--- src/rtl/prog_ctr.sv ---
// prog_ctr: PC register with hold/absolute jump/increment; define BRANCH_REL_EN for the flag-gated relative branch
module prog_ctr #(
  parameter int PC_W = 10,
  parameter logic [PC_W-1:0] RESET_VEC = '0
) (
  input  logic            Clk,
  input  logic            Reset,
  input  logic            Start,
  input  logic            BranchAbsEn,
  input  logic            ALU_flag,
`ifdef BRANCH_REL_EN
  input  logic            BranchRelEn,
`endif
  input  logic [PC_W-1:0] Target,
  output logic [PC_W-1:0] ProgCtr
);
  logic [PC_W-1:0] nextPc;
`ifdef BRANCH_REL_EN
  always_comb nextPc = !Start ? ProgCtr :
                       BranchAbsEn ? Target :
                       (BranchRelEn && ALU_flag) ? ProgCtr + Target :
                       ProgCtr + PC_W'(1);
`else
  logic unusedFlag;
  assign unusedFlag = ALU_flag;
  always_comb nextPc = !Start ? ProgCtr : BranchAbsEn ? Target : ProgCtr + PC_W'(1);
`endif
  always_ff @(posedge Clk or negedge Reset)
    if (!Reset) ProgCtr <= RESET_VEC;
    else ProgCtr <= nextPc;
endmodule

--- config.mk ---
export PLATFORM = ihp-sg13g2
export DESIGN_NAME = prog_ctr
export DESIGN_NICKNAME = d
export VERILOG_FILES = /design/src/rtl/prog_ctr.sv
export SDC_FILE = /design/constraint.sdc
export NUM_CORES = 1
export LEC_CHECK = 0
export ABC_AREA = 1
export BUFFER_PORTS_ARGS = -buffer_cell sg13g2_buf_2
export CORE_AREA = 22 22 85 88
export DETAILED_ROUTE_END_ITERATION = 8
export DIE_AREA = 0 0 107 110
export GPL_TIMING_DRIVEN = 1
export SKIP_LAST_GASP = 1
export SYNTH_ARGS = -nofsm -noshare
export SYNTH_HDL_FRONTEND = slang
export SYNTH_SLANG_ARGS = --single-unit
--- constraint.sdc ---
create_clock -name Clk -period 2.1 [get_ports Clk]
set_input_delay 0.525 -clock Clk [delete_from_list [all_inputs] [get_ports Clk]]
set_output_delay 0.525 -clock Clk [all_outputs]
set_load 0.005 [all_outputs]
==> metrics.cfg, run 1 <==
[outcome]
status = finished clean

[synth]
ys_top_cells_by_count = nand2_1, inv_1, dfrbpq_1, o21ai_1, a21oi_1
synth_top_area_cell = dfrbpq_1
ys_seq_area_frac = 0.458
synth_fp_nets = 91
synth_top_area_frac = 0.458
synth_cells = 76
ys_warn_count = 1
yosysUniqueCellTypes = 19
synth_area_leaders = dfrbpq_1, o21ai_1, nand2_1
ys_ff_latch = 10
postSynthAreaPerCell_sq_um = 14.1
yosys_most_used_dff = dfrbpq_1
synth.most_common_cell = nand2_1
synth_area_sq_um = 1070

[final_layout]
top_register = ProgCtr
largest_reg_flops = 10
final_nets = 120
area_delta_synth_final_pct = 20.5
drive_gt1_frac = 0.301
utilization = 0.319
reg_top3 = ProgCtr: 10 flops
n_antenna_cell = 0

[route]
avgRoutedWirePerCell_um = 23.5
ant_nets = 0
initialDrtViolationCount = 34
firstDrtPassIters = 2
drt-vias-per-instance = 5.32
routed_wl_mm = 2.42
drc = 0
vias = 548

[placed_design]
dpl.hpwl_mm = 2.00
dp_slack_ns = 0.874
io_buffers = 23
place.gp.congestion = 0.497

[timing]
setup_tns_ns = 0
final.period_utilization = 0.586
grt_setup_unrepaired = no
setup_viol = 0
drv_fanout = 0
fin_ws_ns = 0.869
final_hold_viol_count = 0
skew_ns = 0.000610
slew_headroom = 0.916
fmax_ghz = 0.812
hold_slack_ns = 0.324
tightestPinTransition_ns = 0.211
min_period_ns = 1.23
slew_violations = 0

[worst_setup_path]
crit_path_max_incr_delay_ns = 0.22
crit_chain = nand2_2, nor3_2, nand3_1, nor3_2, nand2_1, nand2_1, nand3_1, nand2_1, nand2_1
crit_fanout = 4
critical_path.slowest_cell = dfrbpq_1
worstSetupStartpointType = register
crit_required_ns = 2.16
path_class = register to register
crit_top_cell = nand2_1
cp.arrival_ns = 1.29
path_delay_family = simple AND/OR/NAND/NOR gates
crit_buf_inv = 0
endpoint_kind = register

[clocking]
hold_buffers = 0
cts_tree = done
htreeDepth = 1
cts.clk_slew.worst_paths_ns = 0.06
clk_latency_ns = 0.16
cts_made_buffers = 3
postCtsSetupBuffers = 0
clock-sinks = 10
cts_buffer_depth = 2
root_buffer = buf_2
post_cts_resized = 0

[floorplan]
tap_cells = 0
core_sq_um = 4040
initial_core_util = 0.264
placementRows = 17
die_y_um = 110
die_w_um = 107
ioPinCount = 25
die_area_sq_um = 11800

[global_route]
antenna_found_initial = 0
grt_pass1_vias = 614
grt_pass1_wl_mm = 3.69
gr-total-overflow = 0
grt_max_degree = 9
grt_use_total = 0.0297

[power]
p_leak_uw = 0.172
p_per_area_nw_per_um2 = 347
ir_drop_mv = 1.73

[run]
maxCapViolations = 0

[min_path]
hold_path_class = register to register

## where the power goes
group | switching (uW) | total (uW) | internal [uW]
Sequential | 14.2 | 300 | 285
Combinational | 41.9 | 80.0 | 38.1
Clock | 39.3 | 67.9 | 28.4
## through the flow
step                total power (uW)  instance area, sq um  cells
floorplan                        344                  1070     76
global placement                 382                  1260    100
detailed placement               386                  1260    100
CTS                              453                  1290    103
global route                     471                  1290    103
finish                           448                  1290    103
## layer usage
metal | GRT usage | vias to the layer above | wire length (um)
Metal5 | 0 | - | 0
Metal1 | - | 309 | -
Metal2 | 0.0650 | 235 | 1210
Metal4 | 0 | 0 | 13
Metal3 | 0.0548 | 4 | 1200
## cells by family (layout without fill, tap and decap cells)
family | count (synthesis) | in the layout | share of synthesized area
compound gates | 22 | 22 | 0.197
xor+xnor | 2 | 2 | 0.0272
buf+inv | 16 | 43 | 0.112
flops | 10 | 10 | 0.458
simple gates | 26 | 26 | 0.205
## worst paths after layout
check / slack (ns) / to / cells past startpoint / startpoint
worst max-delay path: 0.87 / ProgCtr[9]$_DFFE_PN0P_ / 9 / ProgCtr[1]$_DFFE_PN0P_
worst min-delay path: 0.32 / ProgCtr[5]$_DFFE_PN0P_ / 2 / ProgCtr[5]$_DFFE_PN0P_
worst max register to register: 0.87 / ProgCtr[9]$_DFFE_PN0P_ / 9 / ProgCtr[1]$_DFFE_PN0P_
worst min register to register: 0.32 / ProgCtr[5]$_DFFE_PN0P_ / 2 / ProgCtr[5]$_DFFE_PN0P_
max in group asynchronous: 1.30 / ProgCtr[7]$_DFFE_PN0P_ / 2 / Reset
min in group asynchronous: 0.58 / ProgCtr[9]$_DFFE_PN0P_ / 1 / Reset
## area by class of cell
type / instances / area, sq um
Fill cell: 298 / 2750
Sequential cell: 10 / 490
Multi-Input combinational cell: 50 / 459
Timing Repair Buffer: 27 / 238
Inverter: 13 / 74.4
Clock buffer: 3 / 27.2
## cells in the final DEF, fill, tap and decap left out, drive strengths merged
cell type,synthesis,layout
a21o,1,1
a21oi,7,7
a22oi,4,4
and2,1,1
buf,3,30
dfrbpq,10,10
inv,13,13
nand2,13,13
nand2b,1,1
nand3,3,3
nor2,6,6
nor3,2,2
o21ai,10,10
xnor2,1,1
xor2,1,1
## tightest hold or removal path, stage by stage (launching register included)
cell      delay [ns]
dfrbpq_1        0.20
inv_1           0.04
a22oi_1         0.05
(Power assumes the default switching activity.)
==> run 2: changes to the inputs <==
==> constraint.sdc (replaced) <==
create_clock -name Clk -period 1.25 [get_ports Clk]
set_input_delay 0.3125 -clock Clk [delete_from_list [all_inputs] [get_ports Clk]]
set_output_delay 0.3125 -clock Clk [all_outputs]
set_load 0.005 [all_outputs]
==> metrics.cfg, run 2 (synthesis results as in run 1) <==
[route]
firstDrtPassIters = 2  ; unchanged
drc = 0  ; unchanged
initialDrtViolationCount = 25  ; was 34
ant_nets = 0  ; unchanged
routed_wl_mm = 2.36  ; was 2.42 mm
drt-vias-per-instance = 5.15  ; was 5.32
avgRoutedWirePerCell_um = 22.7  ; was 23.5 um
vias = 536  ; was 548

[clocking]
clk_latency_ns = 0.16  ; about the same
htreeDepth = 1  ; unchanged
postCtsSetupBuffers = 0  ; unchanged
root_buffer = buf_2  ; unchanged
cts_made_buffers = 3  ; unchanged
hold_buffers = 0  ; unchanged
cts_tree = done  ; unchanged
post_cts_resized = 0  ; unchanged
cts_buffer_depth = 2  ; unchanged
cts.clk_slew.worst_paths_ns = 0.06  ; about the same
clock-sinks = 10  ; unchanged

[floorplan]
initial_core_util = 0.264  ; unchanged
core_sq_um = 4040  ; unchanged
die_w_um = 107  ; unchanged
ioPinCount = 25  ; unchanged
tap_cells = 0  ; unchanged
placementRows = 17  ; unchanged
die_area_sq_um = 11800  ; unchanged
die_y_um = 110  ; unchanged

[worst_setup_path]
path_class = register to register  ; unchanged
crit_fanout = 4  ; unchanged
crit_start = ProgCtr[0]$_DFFE_PN0P_  ; was ProgCtr[1]$_DFFE_PN0P_
reg2reg_slack_ns = 0.16  ; was 0.87 ns
r2r_end = ProgCtr[8]$_DFFE_PN0P_  ; was ProgCtr[9]$_DFFE_PN0P_
endpoint_kind = register  ; unchanged
cp-endpoint = ProgCtr[8]$_DFFE_PN0P_  ; was ProgCtr[9]$_DFFE_PN0P_
cp.arrival_ns = 1.12  ; was 1.29 ns
r2r_cells = 7  ; was 9
crit_required_ns = 1.28  ; was 2.16 ns
worstSetupStartpointType = register  ; unchanged
reg2reg_from = ProgCtr[0]$_DFFE_PN0P_  ; was ProgCtr[1]$_DFFE_PN0P_

[global_route]
grt_use_total = 0.0295  ; was 0.0297
use_metal3 = 0.0545  ; was 0.0548
antenna_found_initial = 0  ; unchanged
metal2_usage = 0.0641  ; was 0.0650
grt_pass1_vias = 579  ; was 614
top_usage_layer = Metal2  ; unchanged
gr-total-overflow = 0  ; unchanged
grt_max_degree = 9  ; unchanged
metal4_usage = 0  ; unchanged
grt_pass1_wl_mm = 3.58  ; was 3.69 mm

[min_path]
hold_path_class = register to register  ; unchanged
min_from = ProgCtr[5]$_DFFE_PN0P_  ; unchanged

[placed_design]
dp_slack_ns = 0.166  ; was 0.874 ns
io_buffers = 23  ; unchanged
place.gp.congestion = 0.497  ; about the same
dpl.hpwl_mm = 1.99  ; was 2.00 mm

[timing]
grt_setup_unrepaired = no  ; unchanged
fin_ws_ns = 0.158  ; was 0.869 ns
drv_fanout = 0  ; unchanged
fmax_ghz = 0.916  ; was 0.812 GHz
final_hold_viol_count = 0  ; unchanged
final.period_utilization = 0.873  ; was 0.586
setup_tns_ns = 0  ; unchanged
slew_headroom = 0.935  ; was 0.916
tightestPinTransition_ns = 0.164  ; was 0.211 ns
min_period_ns = 1.09  ; was 1.23 ns
skew_ns = 0.00463  ; was 0.000610 ns
slew_violations = 0  ; unchanged
setup_viol = 0  ; unchanged

[final_layout]
largest_reg_flops = 10  ; unchanged
drive_gt1_frac = 0.298  ; was 0.301
n_antenna_cell = 0  ; unchanged
reg_top3 = ProgCtr: 10 flops  ; unchanged
top_register = ProgCtr  ; unchanged
mostFrequentLayoutCell = buf_2  ; unchanged
area_delta_synth_final_pct = 21.2  ; was 20.5%
final_cell_mix = buf_2, nand2_1, inv_1, dfrbpq_1, o21ai_1  ; unchanged
final_nets = 121  ; was 120

[outcome]
status = finished clean  ; unchanged

[run]
maxCapViolations = 0  ; unchanged

[power]
power.total_uw = 750  ; was 448 uW
ir_drop_mv = 3.58  ; was 1.73 mV
p_leak_uw = 0.176  ; was 0.172 uW
p_per_area_nw_per_um2 = 579  ; was 347 nW/um^2

==> run 2: worst max-delay path, stage by stage, from the launching register on <==
cell and delay [ns]:
dfrbpq_1 0.22, nand2_2 0.08, nor3_2 0.10, nand3_1 0.14, nor3_2 0.16, xor2_1 0.14
nor2_1 0.04, o21ai_1 0.08
==> run 2: metrics by stage <==
| step | hold slack (ns) | cell area [sq um] | instances | util |
|---|---|---|---|---|
| after floorplan | 0.286 | 1070 | 76 | - |
| after global placement | 0.294 | 1270 | 101 | 0.314 |
| after detailed placement | 0.294 | 1270 | 101 | 0.314 |
| after CTS | 0.313 | 1300 | 104 | 0.321 |
| after global routing | 0.315 | 1300 | 104 | 0.321 |
| final | 0.309 | 1300 | 104 | 0.321 |
==> run 2: worst min-delay path by stage <==
| stage | endpoint | slack [ns] | depth (start not counted) |
|---|---|---|---|
| after floorplan | ProgCtr[5]$_DFFE_PN0P_ | 0.29 | 2 |
| after detailed placement | ProgCtr[5]$_DFFE_PN0P_ | 0.29 | 2 |
| after CTS | ProgCtr[5]$_DFFE_PN0P_ | 0.31 | 2 |
| after global placement | ProgCtr[5]$_DFFE_PN0P_ | 0.29 | 2 |
| after global routing | ProgCtr[2]$_DFFE_PN0P_ | 0.32 | 3 |
| final | ProgCtr[5]$_DFFE_PN0P_ | 0.31 | 2 |
==> run 2: layer usage <==
metal | wire (um) | up-vias
Metal5 | 0 | -
Metal4 | 6 | 0
Metal3 | 1200 | 2
Metal2 | 1160 | 222
Metal1 | - | 312
==> run 2: cell type report <==
type / instances / area [sq um]
Fill cell: 284 / 2750
Sequential cell: 10 / 490
Multi-Input combinational cell: 50 / 459
Timing Repair Buffer: 28 / 245
Inverter: 13 / 74.4
Clock buffer: 3 / 27.2
==> run 2: power by group <==
group | total, uW | switching [uW] | internal (uW)
Sequential | 502 | 23.0 | 479
Combinational | 135 | 70.7 | 64.4
Clock | 112 | 64.3 | 47.8
